<file path="config.mk">
export PLATFORM = asap7
export DESIGN_NAME = seg_scan_ctrl
export DESIGN_NICKNAME = d
export VERILOG_FILES = /design/src/rtl/seg_scan_ctrl.sv
export SDC_FILE = /design/constraint.sdc
export NUM_CORES = 1
export LEC_CHECK = 0
export BUFFER_PORTS_ARGS = -buffer_cell BUFx2_ASAP7_75t_R
export CORE_MARGIN = 0.75
export CORE_UTILIZATION = 50
export CORNER = TC
export CTS_BUF_LIST = BUFx8_ASAP7_75t_R BUFx16f_ASAP7_75t_R
export DETAILED_ROUTE_END_ITERATION = 16
export PLACE_DENSITY = 0.81
export SLEW_MARGIN = 0
export SYNTH_ARGS = -nofsm -noshare
export SYNTH_HDL_FRONTEND = slang
export SYNTH_SLANG_ARGS = --single-unit
</file>
<file path="constraint.sdc">
# times in ps, capacitances in fF
create_clock -name clk -period 816 [get_ports clk]
set_input_delay 81.6 -clock clk [delete_from_list [all_inputs] [get_ports clk]]
set_output_delay 81.6 -clock clk [all_outputs]
set_load 0.5 [all_outputs]
</file>
<file path="src/rtl/seg_scan_ctrl.sv">
// seg_scan_ctrl: time-multiplexing scan controller for a multi-digit
// seven-segment display. It shares one active-low cathode bus among DIGITS
// active-low anodes. Each digit slot has a blank dead-time followed by a
// brightness-scaled on-time and an off remainder. The block also provides
// tear-free frame-boundary loading, per-digit blinking and a frame strobe.
//
// Ports:
//   clk          single clock
//   rst          asynchronous, active-low reset
//   display      per-digit cathode bytes; digit i is [i*8 +: 8], pin polarity
//   load         request to capture display at the next frame boundary
//   enable       scanning enable; low forces blank/IDLE on the next cycle
//   brightness   duty level 0..7, sampled at each slot start
//   blink_mask   1 blinks the corresponding digit
//   anode        active-low digit enables (at most one low)
//   cathode      active-low segments
//   digit_idx    index of the digit whose slot is current
//   frame_start  one-cycle pulse in the first cycle of the digit-0 slot

package types_pkg;
  localparam int unsigned DIGITS = 8;
endpackage

module seg_scan_ctrl #(
  parameter int unsigned DIGITS       = types_pkg::DIGITS,
  parameter int unsigned REFRESH_DIV  = 100_000,
  parameter int unsigned DEAD_CYCLES  = 64,
  parameter int unsigned BLINK_FRAMES = 128
) (
  input  logic                      clk,
  input  logic                      rst,
  input  logic [DIGITS*8-1:0]       display,
  input  logic                      load,
  input  logic                      enable,
  input  logic [2:0]                brightness,
  input  logic [DIGITS-1:0]         blink_mask,
  output logic [DIGITS-1:0]         anode,
  output logic [7:0]                cathode,
  output logic [$clog2(DIGITS)-1:0] digit_idx,
  output logic                      frame_start
);

  localparam int unsigned DW      = $clog2(DIGITS);
  localparam int unsigned CW      = $clog2(REFRESH_DIV);
  localparam int unsigned TW      = CW + 1;
  localparam int unsigned FW      = $clog2(BLINK_FRAMES + 1);
  localparam int unsigned ON_UNIT = (REFRESH_DIV - DEAD_CYCLES) >> 3;

  typedef enum logic [1:0] {
    IDLE = 2'd0,
    DEAD = 2'd1,
    ON   = 2'd2,
    OFF  = 2'd3
  } state_t;

  state_t                   state, state_n;
  logic [CW-1:0]            cnt, cnt_n;
  logic [DW-1:0]            digit_n;
  logic [TW-1:0]            on_q, on_n;
  logic                     pending, pending_n;
  logic                     blink, blink_n;
  logic [FW-1:0]            fcnt, fcnt_n;
  logic [DIGITS-1:0][7:0]   shadow;
  logic [DIGITS-1:0][7:0]   disp_v;
  logic                     shadow_ld;
  logic [DIGITS-1:0]        anode_n;
  logic [7:0]               cathode_n;
  logic                     fs_n;

  assign disp_v = display;

  function automatic logic [TW-1:0] on_calc(input logic [2:0] b);
    return TW'(ON_UNIT) * (TW'(b) + TW'(1));
  endfunction

  // Phase within a slot is a pure function of the slot cycle and on-time,
  // so the slot length stays exactly REFRESH_DIV regardless of brightness.
  function automatic state_t phase_of(input logic [TW-1:0] c,
                                      input logic [TW-1:0] on);
    if (c < TW'(DEAD_CYCLES))
      return DEAD;
    else if (c < TW'(DEAD_CYCLES) + on)
      return ON;
    return OFF;
  endfunction

  always_comb begin
    state_n   = state;
    cnt_n     = cnt;
    digit_n   = digit_idx;
    on_n      = on_q;
    pending_n = pending | load;
    blink_n   = blink;
    fcnt_n    = fcnt;
    shadow_ld = 1'b0;

    if (!enable) begin
      state_n = IDLE;
      cnt_n   = '0;
      digit_n = '0;
    end else if (state == IDLE) begin
      cnt_n     = '0;
      digit_n   = '0;
      on_n      = on_calc(brightness);
      shadow_ld = 1'b1;
      pending_n = 1'b0;
      state_n   = phase_of('0, on_n);
    end else if (cnt == CW'(REFRESH_DIV - 1)) begin
      cnt_n = '0;
      on_n  = on_calc(brightness);
      if (digit_idx == DW'(DIGITS - 1)) begin
        digit_n = '0;
        // Frame boundary: a load on this very edge counts as pending.
        if (pending || load) begin
          shadow_ld = 1'b1;
          pending_n = 1'b0;
        end
        if (fcnt == FW'(BLINK_FRAMES - 1)) begin
          fcnt_n  = '0;
          blink_n = ~blink;
        end else begin
          fcnt_n = fcnt + FW'(1);
        end
      end else begin
        digit_n = digit_idx + DW'(1);
      end
      state_n = phase_of('0, on_n);
    end else begin
      cnt_n   = cnt + CW'(1);
      state_n = phase_of({1'b0, cnt_n}, on_q);
    end

    // Outputs are derived from the next state so that the registered pins
    // line up cycle-for-cycle with the state register.
    anode_n   = '1;
    cathode_n = '1;
    fs_n      = (state_n != IDLE) && (cnt_n == '0) && (digit_n == '0);
    if (state_n == ON) begin
      cathode_n = shadow_ld ? disp_v[digit_n] : shadow[digit_n];
      if (!(blink_n && blink_mask[digit_n]))
        anode_n[digit_n] = 1'b0;
    end
  end

  always_ff @(posedge clk or negedge rst) begin
    if (!rst) begin
      state       <= IDLE;
      cnt         <= '0;
      digit_idx   <= '0;
      on_q        <= '0;
      pending     <= 1'b0;
      blink       <= 1'b0;
      fcnt        <= '0;
      shadow      <= '1;
      anode       <= '1;
      cathode     <= '1;
      frame_start <= 1'b0;
    end else begin
      state       <= state_n;
      cnt         <= cnt_n;
      digit_idx   <= digit_n;
      on_q        <= on_n;
      pending     <= pending_n;
      blink       <= blink_n;
      fcnt        <= fcnt_n;
      if (shadow_ld)
        shadow <= disp_v;
      anode       <= anode_n;
      cathode     <= cathode_n;
      frame_start <= fs_n;
    end
  end

endmodule

</file>
==> results.py, run 1 <==
metrics = {
    "floorplanning": {
        "initial_core_util_pct": 51.0,
        "num_rows": 52,
        "boundaryPins": 99,
        "die_h_um": 15.8,
        "die_w_um": 15.8,
        "coreArea_um2": 200,
        "die_area_um2": 249,
    },
    "pwr": {
        "power_leakage_nw": 90.1,
        "power_mw": 0.479,
        "power_density_mw_per_mm2": 3960,
        "ir_drop_mv": 1.94,
    },
    "synth": {
        "synth_largest_area_cell": "DFFASRHQNx1",
        "yosysMostFrequentCell": "AO21x1",
        "seq_area_frac_synth_pct": 44.6,
        "synth_warnings": 1,
        "async_reset_ff_share_pct": 100,
        "ys_ff_latch": 120,
        "synth.distinct_cells": 34,
        "synth_top_area_share_pct": 44.6,
        "yosys-top-cells-count": "122 x AO21x1, 120 x DFFASRHQNx1, 64 x NOR2x1, 56 x OA21x2, 50 x INVx1",
        "synth_top_cells_by_area": "DFFASRHQNx1 45%, AO21x1 10%, OA21x2 5.6%",
        "synth_area_um2": 102,
        "ys.flop_type": "DFFASRHQNx1",
        "synth.avg_cell_area_um2": 0.141,
        "synthCells": 722,
    },
    "clock_tree": {
        "numCtsBuffers": 17,
        "cts_hold_buf": 0,
        "clk_latency_ps": 81,
        "clockBufferDepth": 2,
        "post_cts_resize_count": 0,
        "tritoncts": "done",
        "root_buffer": "BUFx8",
        "cts_sinks": 120,
        "h-tree-depth": 4,
        "post-cts-setup-buffers": 0,
        "clk_pin_slew_ps": 13,
    },
    "layout": {
        "nets": 993,
        "drive_gt1_share_pct": 30.1,
        "area_growth_pct": 18.5,
        "nFillCells": 1027,
        "regArea_um2": 45.5,
        "multiInputGateArea_um2": 50.6,
        "insertedDiodeCount": 0,
    },
    "drt": {
        "drt_iter0_markers": 259,
        "wl_m4_um": 279,
        "ant_nets": 0,
        "drt-m2-wl_um": 797,
        "m3WireLength_um": 1020,
        "routed-via-count": 7403,
        "drc": 0,
        "drt-total-wl_um": 2140,
        "viasPerCell": 7.18,
        "first_pass_iters": 6,
        "wire_per_inst_um": 2.08,
    },
    "timing": {
        "clock_skew_ps": 10.3,
        "slew_violations": 0,
        "finalHoldViolCount": 0,
        "rsz0062_at_grt": "false",
        "setup_violations": 0,
        "tightest_slew_ps": 244,
        "fin_crit_ps": 630,
        "post-route-period-util_pct": 77.2,
        "clock.fmax_mhz": 1590,
        "tns_ps": 0,
        "maxSlewHeadroom_pct": 23.9,
    },
    "placement": {
        "io_buffers": 98,
        "post-dp-hpwl_um": 1540,
        "place_congestion": 0.573,
    },
    "grt": {
        "grt_max_degree": 93,
        "grt.overflow.total": 0,
        "grt_pass1_wl_um": 3390,
        "grt_pass1_vias": 6642,
        "grt_usage_pct": 10.8,
    },
    "critical_path": {
        "worstPathRequired_ps": 864,
        "crit_arrival_ps": 679,
        "path_class": "reg2reg",
        "crit_path_start": "cnt[0]",
        "start_kind": "flop",
        "cp-end-kind": "flop",
        "r2r_start": "cnt[0]",
        "crit_fanout": 31,
    },
    "min_path": {
        "worstHoldStart": "display[51]",
        "hold_class": "in2reg",
    },
    "run": {
        "max_cap_violations": 0,
    },
    "run_status": {
        "status": "finished clean",
    },
}
[report_power, final]
group	switching [mW]	total [mW]	leakage, nW	internal, mW
sequential	0.0138	0.165	21.0	0.151
clock	0.0921	0.239	9.91	0.147
combinational	0.0353	0.0752	59.2	0.0399
total	0.141	0.479	90.1	0.338
[stage by stage]
| stage | setup WS [ps] | utilization [%] | hold slack [ps] | instance area, µm² | std cells |
|---|---|---|---|---|---|
| 2_1_floorplan | 303 | - | 54.8 | 107 | 841 |
| 3_3_place_gp | 216 | 57.1 | 56.8 | 114 | 999 |
| 3_5_place_dp | 207 | 57.1 | 57.0 | 114 | 999 |
| 4_1_cts | 193 | 60.4 | 20.3 | 121 | 1031 |
| 5_1_grt | 171 | 60.4 | 21.0 | 121 | 1031 |
| 6_report | 186 | 60.4 | 21.2 | 121 | 1031 |
[sequential cells by signal, indices dropped and copies added (netlist names), 2 cells and up]
name,flops
anode,8
cathode,8
cnt,17
digit_idx,3
on_q,7
state,2
fcnt,8
shadow,64
[placed cells by master, fill, tap and decap left out, types with 6 or more instances in the layout]
| cell | synthesis | routed |
|---|---|---|
| OR4x1 | 8 | 8 |
| OAI21x1 | 20 | 20 |
| XNOR2x2 | 9 | 9 |
| NAND2x1 | 39 | 39 |
| AND3x1 | 22 | 22 |
| OA21x2 | 56 | 56 |
| AND2x2 | 28 | 28 |
| BUFx2 | 47 | 97 |
| BUFx16f | 0 | 16 |
| OR3x1 | 23 | 23 |
| INVx1 | 50 | 51 |
| TIEHIx1 | 1 | 120 |
| NOR2x1 | 64 | 64 |
| OR2x2 | 13 | 13 |
| AND4x1 | 11 | 11 |
| AO21x1 | 122 | 122 |
| AOI21x1 | 14 | 14 |
| AO22x1 | 12 | 12 |
| XOR2x2 | 16 | 16 |
| AO32x1 | 6 | 6 |
| DFFASRHQNx1 | 120 | 120 |
| OA211x2 | 14 | 14 |
[kinds of logic after synthesis]
group                    synth area share, %
AO/OA/AOI/OAI                           25.7
XOR/XNOR                                3.93
adder cells (fa/ha/maj)                0.129
buffers and inverters                   5.82
flip-flops                              44.6
other                                 0.0429
AND/OR/NAND/NOR                         19.8
[critical path, cell delays in order (launching register included)]
cell	delay, ps
DFFASRHQNx1	78
OR5x1	86
OR4x1	75
OA21x2	70
OR2x2	39
INVx1	68
BUFx6f	51
AO21x1	26
AO32x1	27
OAI21x1	26
AND4x1	29
NAND2x1	12
[routing by layer]
metal,GRT usage [%],part of all wire (%),vias up
M4,3.08,13,66
M5,2.52,2.1,0
M3,20.7,48,588
M6,0,0,0
M7,0,0,-
M2,26.9,37,3989
M1,-,-,2760
[layout make-up]
cell class | instances | share of cell area (%)
inverter | 50 | 1.81
tie | 120 | 4.34
timing repair buffer | 104 | 6.46
sequential | 120 | 37.6
clock buffer | 17 | 4.39
clock inverter | 15 | 1.06
multi-input combinational | 501 | 41.8
tap | 104 | 2.51
[worst paths after layout]
path                       slack [ps]  cells past startpoint          to
min reg2reg                        57                      1   shadow[3]
max reg2reg                       186                     11    anode[4]
min                                21                      2  shadow[51]
min in group asynchronous          56                      1     fcnt[3]
max                               186                     11    anode[4]
max in group asynchronous         560                      2  cathode[4]
Power figures use the tool's default switching activity.
==> run 2, diff against run 1 <==
--- a/config.mk
+++ b/config.mk
@@ -5,6 +5,7 @@
 export SDC_FILE = /design/constraint.sdc
 export NUM_CORES = 1
 export LEC_CHECK = 0
+export ABC_AREA = 1
 export BUFFER_PORTS_ARGS = -buffer_cell BUFx2_ASAP7_75t_R
 export CORE_MARGIN = 0.75
 export CORE_UTILIZATION = 50
==> constraint.sdc (replaced) <==
# times in ps, capacitances in fF
create_clock -name clk -period 620 [get_ports clk]
set_input_delay 62 -clock clk [delete_from_list [all_inputs] [get_ports clk]]
set_output_delay 62 -clock clk [all_outputs]
set_load 0.5 [all_outputs]
==> run 2 against run 1 <==
Net effect:
- sequential cell count did not move
- via count fell by 7.6%
- clock power rose by 36%
==> results.py, run 2 <==
metrics = {
    "pwr": {
        "p_seq_share_pct": 34.8,
        "power_leakage_nw": 90.9,
        "pwr-share-clk_pct": 48.9,
        "power_mw": 0.664,
        "switching_share_pct": 27.5,
        "p_switching_mw": 0.183,
        "p_comb_share_pct": 16.3,
        "ir_drop_mv": 3.29,
        "p_int_mw": 0.481,
        "power_density_mw_per_mm2": 5370,
    },
    "drt": {
        "drc": 0,
        "ant_nets": 0,
        "m3WireLength_um": 978,
        "drt-m2-wl_um": 703,
        "wl_m4_um": 177,
        "routed-via-count": 6837,
        "viasPerCell": 6.51,
        "wire_per_inst_um": 1.82,
        "drt_iter0_markers": 146,
        "drt-total-wl_um": 1920,
        "first_pass_iters": 3,
    },
    "timing": {
        "tightest_slew_ps": 236,
        "clock_skew_ps": 5.46,
        "setup_violations": 0,
        "rsz0062_at_grt": "false",
        "tns_ps": 0,
        "finalHoldViolCount": 0,
        "clock.fmax_mhz": 1940,
        "slew_violations": 0,
        "maxSlewHeadroom_pct": 26.2,
        "post-route-period-util_pct": 83.1,
        "fin_crit_ps": 515,
    },
    "layout": {
        "final_util_pct": 61.5,
        "nets": 1013,
        "drive_gt1_share_pct": 29.1,
        "area_growth_pct": 20.2,
        "layout_common_cells": "120 x DFFASRHQNx1, 120 x TIEHIx1, 104 x INVx1",
        "final_cell_area_um2": 124,
        "insertedDiodeCount": 0,
        "fin_cells": 1050,
        "largest_reg_flops": 64,
        "top_register": "shadow",
        "largestRegisters": "shadow (64), cnt (17)",
    },
    "floorplanning": {
        "num_rows": 52,
        "initial_core_util_pct": 51.2,
        "coreArea_um2": 201,
        "die_area_um2": 251,
        "die_w_um": 15.8,
        "boundaryPins": 99,
        "die_h_um": 15.8,
    },
    "clock_tree": {
        "clk_latency_ps": 77,
        "cts_hold_buf": 0,
        "clockBufferDepth": 2,
        "tritoncts": "done",
        "post_cts_resize_count": 0,
        "post-cts-setup-buffers": 0,
        "root_buffer": "BUFx8",
        "h-tree-depth": 4,
        "cts_sinks": 120,
        "clk_pin_slew_ps": 12,
        "numCtsBuffers": 17,
    },
    "grt": {
        "grt_pass1_vias": 6557,
        "grt_pass1_wl_um": 3110,
        "grt.overflow.total": 0,
        "grt_usage_pct": 9.84,
        "grt_max_degree": 137,
    },
    "synth": {
        "synth.distinct_cells": 36,
        "ys_ff_latch": 120,
        "synth_top_area_share_pct": 44.2,
        "synth_largest_area_cell": "DFFASRHQNx1",
        "synth_area_um2": 103,
        "synth_top_cells_by_area": "DFFASRHQNx1 44%, NAND2x1 8.3%, OAI21x1 7.7%",
        "synth.avg_cell_area_um2": 0.142,
        "ys.flop_type": "DFFASRHQNx1",
        "synthCells": 724,
        "seq_area_frac_synth_pct": 44.2,
        "yosysMostFrequentCell": "DFFASRHQNx1",
        "synth_warnings": 1,
        "async_reset_ff_share_pct": 100,
        "yosys-top-cells-count": "120 x DFFASRHQNx1, 103 x INVx1, 98 x NAND2x1, 71 x OA21x2, 68 x OAI21x1",
    },
    "placement": {
        "dpl_cell_area_um2": 116,
        "io_buffers": 98,
        "place_congestion": 0.583,
        "post-dp-hpwl_um": 1460,
        "dp_cells": 1018,
    },
    "critical_path": {
        "ff2ff_setup_slack_ps": 105,
        "start_kind": "flop",
        "cp-end-kind": "flop",
        "worstPathRequired_ps": 676,
        "crit_fanout": 87,
        "path_class": "reg2reg",
        "crit_arrival_ps": 571,
    },
    "run": {
        "max_cap_violations": 0,
    },
    "run_status": {
        "status": "finished clean",
    },
    "min_path": {
        "hold_class": "in2reg",
    },
}
[run 2: cell types whose count changed after synthesis, moves of 15 or more]
cell     delta
AO21x1    -108
AOI21x1    +44
NAND2x1    +59
BUFx2      -21
NOR2x1     -23
OA21x2     +15
INVx1      +53
OAI21x1    +48
[run 2: power by group through the flow]
stage | logic, mW | registers (mW) | clock network (mW)
floorplan | 0.0874 | 0.231 | 0
detailed placement | 0.107 | 0.234 | 0
finish | 0.108 | 0.231 | 0.324
global placement | 0.106 | 0.234 | 0
CTS | 0.108 | 0.231 | 0.325
global route | 0.115 | 0.232 | 0.334
[run 2: final timing paths]
check / from / end / cells after the start
max: cnt[9] / shadow[28] / 13
min: display[23] / shadow[23] / 2
max reg2reg: cnt[9] / shadow[28] / 13
min reg2reg: fcnt[7] / fcnt[7] / 2
max in group asynchronous: rst / shadow[16] / 2
min in group asynchronous: rst / cnt[0] / 1
[run 2: critical path, cell delays in order, from the launching register on]
cell	delay [ps]
DFFASRHQNx1	81
NOR2x2	33
NAND2x1	15
NOR2x1	13
AND4x2	42
NAND2x2	16
NOR2x2	16
NAND2x1	19
AO21x1	29
AO21x2	28
BUFx10	29
BUFx24	52
NAND2x1	33
OA21x2	26
[run 2: cells by family (layout without fill, tap and decap cells)]
kind of cell,count (synthesis),in the layout,share of synthesized area (%)
other,1,120,0.0425
AO/OA/AOI/OAI,213,213,22.8
XOR/XNOR,25,25,3.90
flip-flops,120,120,44.2
AND/OR/NAND/NOR,223,223,21.4
adder cells (fa/ha/maj),3,3,0.383
buffers and inverters,139,242,7.23
[run 2: layout make-up]
cell class                 instances  area [µm²]
sequential                       120        45.5
clock inverter                     8       0.539
tie                              120        5.25
multi-input combinational        464        49.9
timing repair buffer             104        8.28
clock buffer                      23        6.36
tap                              104        3.03
inverter                         107        4.78
fill                            1018        77.3
[run 2: per-layer routing]
layer	vias to the layer above	share of wire, %	GRT usage (%)
M4	64	9.2	2.79
M2	3761	37	23.0
M1	2623	-	-
M5	0	2.9	2.59
M3	389	51	19.9
M6	0	0	0
M7	-	0	0
[run 2: stage by stage]
stage	worst slack [ps]	hold WS [ps]
after floorplan	195	35.3
after detailed placement	135	66.7
after global routing	109	4.14
final	105	8.09
after global placement	143	65.8
after CTS	130	6.41
==> run 3, diff against run 2 <==
--- a/config.mk
+++ b/config.mk
@@ -5,7 +5,7 @@
 export SDC_FILE = /design/constraint.sdc
 export NUM_CORES = 1
 export LEC_CHECK = 0
-export ABC_AREA = 1
+export ABC_AREA = 0
 export BUFFER_PORTS_ARGS = -buffer_cell BUFx2_ASAP7_75t_R
 export CORE_MARGIN = 0.75
 export CORE_UTILIZATION = 50
==> constraint.sdc (replaced) <==
# times in ps, capacitances in fF
create_clock -name clk -period 486 [get_ports clk]
set_input_delay 48.6 -clock clk [delete_from_list [all_inputs] [get_ports clk]]
set_output_delay 48.6 -clock clk [all_outputs]
set_load 0.5 [all_outputs]
==> run 3 against run 2 <==
Net effect:
- cell count is 5.5% higher
- hold slack better by 0.72 ps
- largest cell class unchanged
- die area is 0.69% lower
- critical endpoint is now anode[3]
- final area is 2.7% higher
- critical path type unchanged
- non-clock buffer count is 77 higher
- count of clock-buffer cells in the layout is 5 lower
- via count is 14% higher
- worst setup slack worse by 79 ps
- register-to-register slack worse by 79 ps
==> results.py, run 3 (same netlist as run 1, synthesis figures left out) <==
metrics = {
    "clock_tree": {
        "numCtsBuffers": 17,
        "cts_sinks": 120,
        "post-cts-setup-buffers": 0,
        "root_buffer": "BUFx8",
        "clk_latency_ps": 77,
        "post_cts_resize_count": 0,
        "clockBufferDepth": 2,
        "clk_pin_slew_ps": 13,
        "h-tree-depth": 4,
        "cts_hold_buf": 55,
        "tritoncts": "done",
    },
    "layout": {
        "largest_reg_flops": 64,
        "final_common_cell": "BUFx2",
        "regArea_um2": 45.5,
        "final_cell_area_um2": 127,
        "layout_common_cells": "154 x BUFx2, 122 x AO21x1, 120 x DFFASRHQNx1, 120 x TIEHIx1, 64 x NOR2x1",
        "nFillCells": 991,
        "top_register": "shadow",
        "nets": 1070,
        "insertedDiodeCount": 0,
        "fin_cells": 1108,
        "multiInputGateArea_um2": 50.6,
        "area_growth_pct": 24.4,
        "largestRegisters": "shadow (64), cnt (17)",
        "drive_gt1_share_pct": 35.4,
    },
    "floorplanning": {
        "die_w_um": 15.8,
        "num_rows": 52,
        "initial_core_util_pct": 51.0,
        "die_h_um": 15.8,
        "boundaryPins": 99,
        "die_area_um2": 249,
        "coreArea_um2": 200,
    },
    "drt": {
        "routed-via-count": 7823,
        "drc": 0,
        "viasPerCell": 7.06,
        "ant_nets": 0,
        "first_pass_iters": 4,
        "drt_iter0_markers": 211,
        "wire_per_inst_um": 1.94,
        "drt-total-wl_um": 2150,
    },
    "timing": {
        "slew_violations": 0,
        "maxSlewHeadroom_pct": 49.6,
        "clock.fmax_mhz": 2170,
        "clock_skew_ps": 6.12,
        "tightest_slew_ps": 161,
        "hold_slack_ps": 8.81,
        "post-route-period-util_pct": 94.6,
        "setup_violations": 0,
        "fin_crit_ps": 460,
        "finalHoldViolCount": 0,
        "setup_ws_ps": 26.0,
        "rsz0062_at_grt": "false",
    },
    "critical_path": {
        "crit_fanout": 8,
        "path_class": "reg2reg",
        "worstPathRequired_ps": 539,
        "cp-end-kind": "flop",
        "start_kind": "flop",
        "crit_arrival_ps": 513,
    },
    "min_path": {
        "hold_class": "in2reg",
    },
    "placement": {
        "io_buffers": 98,
        "place_congestion": 0.587,
        "place_ws_ps": 25.0,
        "dpl_cell_area_um2": 116,
        "dp_cells": 1019,
        "post-dp-hpwl_um": 1510,
    },
    "grt": {
        "grt_max_degree": 69,
        "grt_pass1_vias": 7060,
        "grt_pass1_wl_um": 3480,
        "grt_usage_pct": 10.9,
        "grt.overflow.total": 0,
    },
    "pwr": {
        "p_seq_share_pct": 33.9,
        "p_int_mw": 0.577,
        "power_leakage_nw": 97.8,
        "power_mw": 0.805,
        "switching_share_pct": 28.3,
        "pwr-share-clk_pct": 48.9,
        "p_switching_mw": 0.228,
        "p_comb_share_pct": 17.2,
        "ir_drop_mv": 3.49,
        "power_density_mw_per_mm2": 6340,
    },
    "run": {
        "max_cap_violations": 0,
    },
    "run_status": {
        "status": "finished clean",
    },
}
-- run 3: changes by cell type in the layout (fill, tap and decap cells not counted), sizes merged, moves of 15 or more --
| cell | before | now |
|---|---|---|
| AO21 | 14 | 122 |
| BUF | 127 | 199 |
| NAND2 | 104 | 39 |
| INV | 115 | 64 |
| OAI21 | 68 | 20 |
| AOI21 | 58 | 14 |
| NOR2 | 46 | 64 |
| OA21 | 71 | 56 |
-- run 3: power groups by stage --
stage / Sequential (mW) / Combinational (mW) / Clock (mW)
after floorplan: 0.273 / 0.102 / 0
after global placement: 0.276 / 0.128 / 0
after detailed placement: 0.277 / 0.129 / 0
after CTS: 0.273 / 0.137 / 0.396
after global routing: 0.274 / 0.145 / 0.407
final: 0.273 / 0.138 / 0.394
-- run 3: layout make-up --
class                      instances  share of cell area (%)
multi-input combinational        501                    39.8
sequential                       120                    35.8
timing repair buffer             181                    10.9
clock buffer                      18                    4.32
tie                              120                    4.14
tap                              104                    2.39
inverter                          50                    1.72
clock inverter                    14                   0.804
-- run 3: per-layer routing --
layer  global-route usage [%]  wire length, µm  vias up
M3                       21.1             1040      620
M4                       2.63              277       59
M7                          0                0        -
M2                       27.4              784     4230
M6                          0                0        0
M5                       2.62               47        0
M1                          -                -     2914
-- run 3: critical path, stage by stage, from the launching register on --
cell and delay (ps):
DFFASRHQNx1 61, OR5x1 56, OR4x1 62, OR5x1 58, OR5x1 58, OR4x1 41, XOR2x2 37, OAI21x1 24
AND4x1 27, NAND2x1 11
-- run 3: worst paths after layout --
path	to	depth (start not counted)	slack (ps)	start
min in group asynchronous	digit_idx[1]	1	9	rst
setup reg to reg	anode[3]	9	26	cnt[4]
max in group asynchronous	shadow[52]	2	327	rst
setup / recovery	anode[3]	9	26	cnt[4]
hold reg to reg	shadow[5]	1	58	shadow[5]
hold / removal	shadow[26]	3	9	display[26]
-- run 3: per-stage QoR --
step                      TNS (ps)  utilization (%)
after floorplan              -67.6                -
after global placement           0             58.1
after detailed placement         0             58.1
after CTS                        0             63.3
after global routing             0             63.4
final                            0             63.4
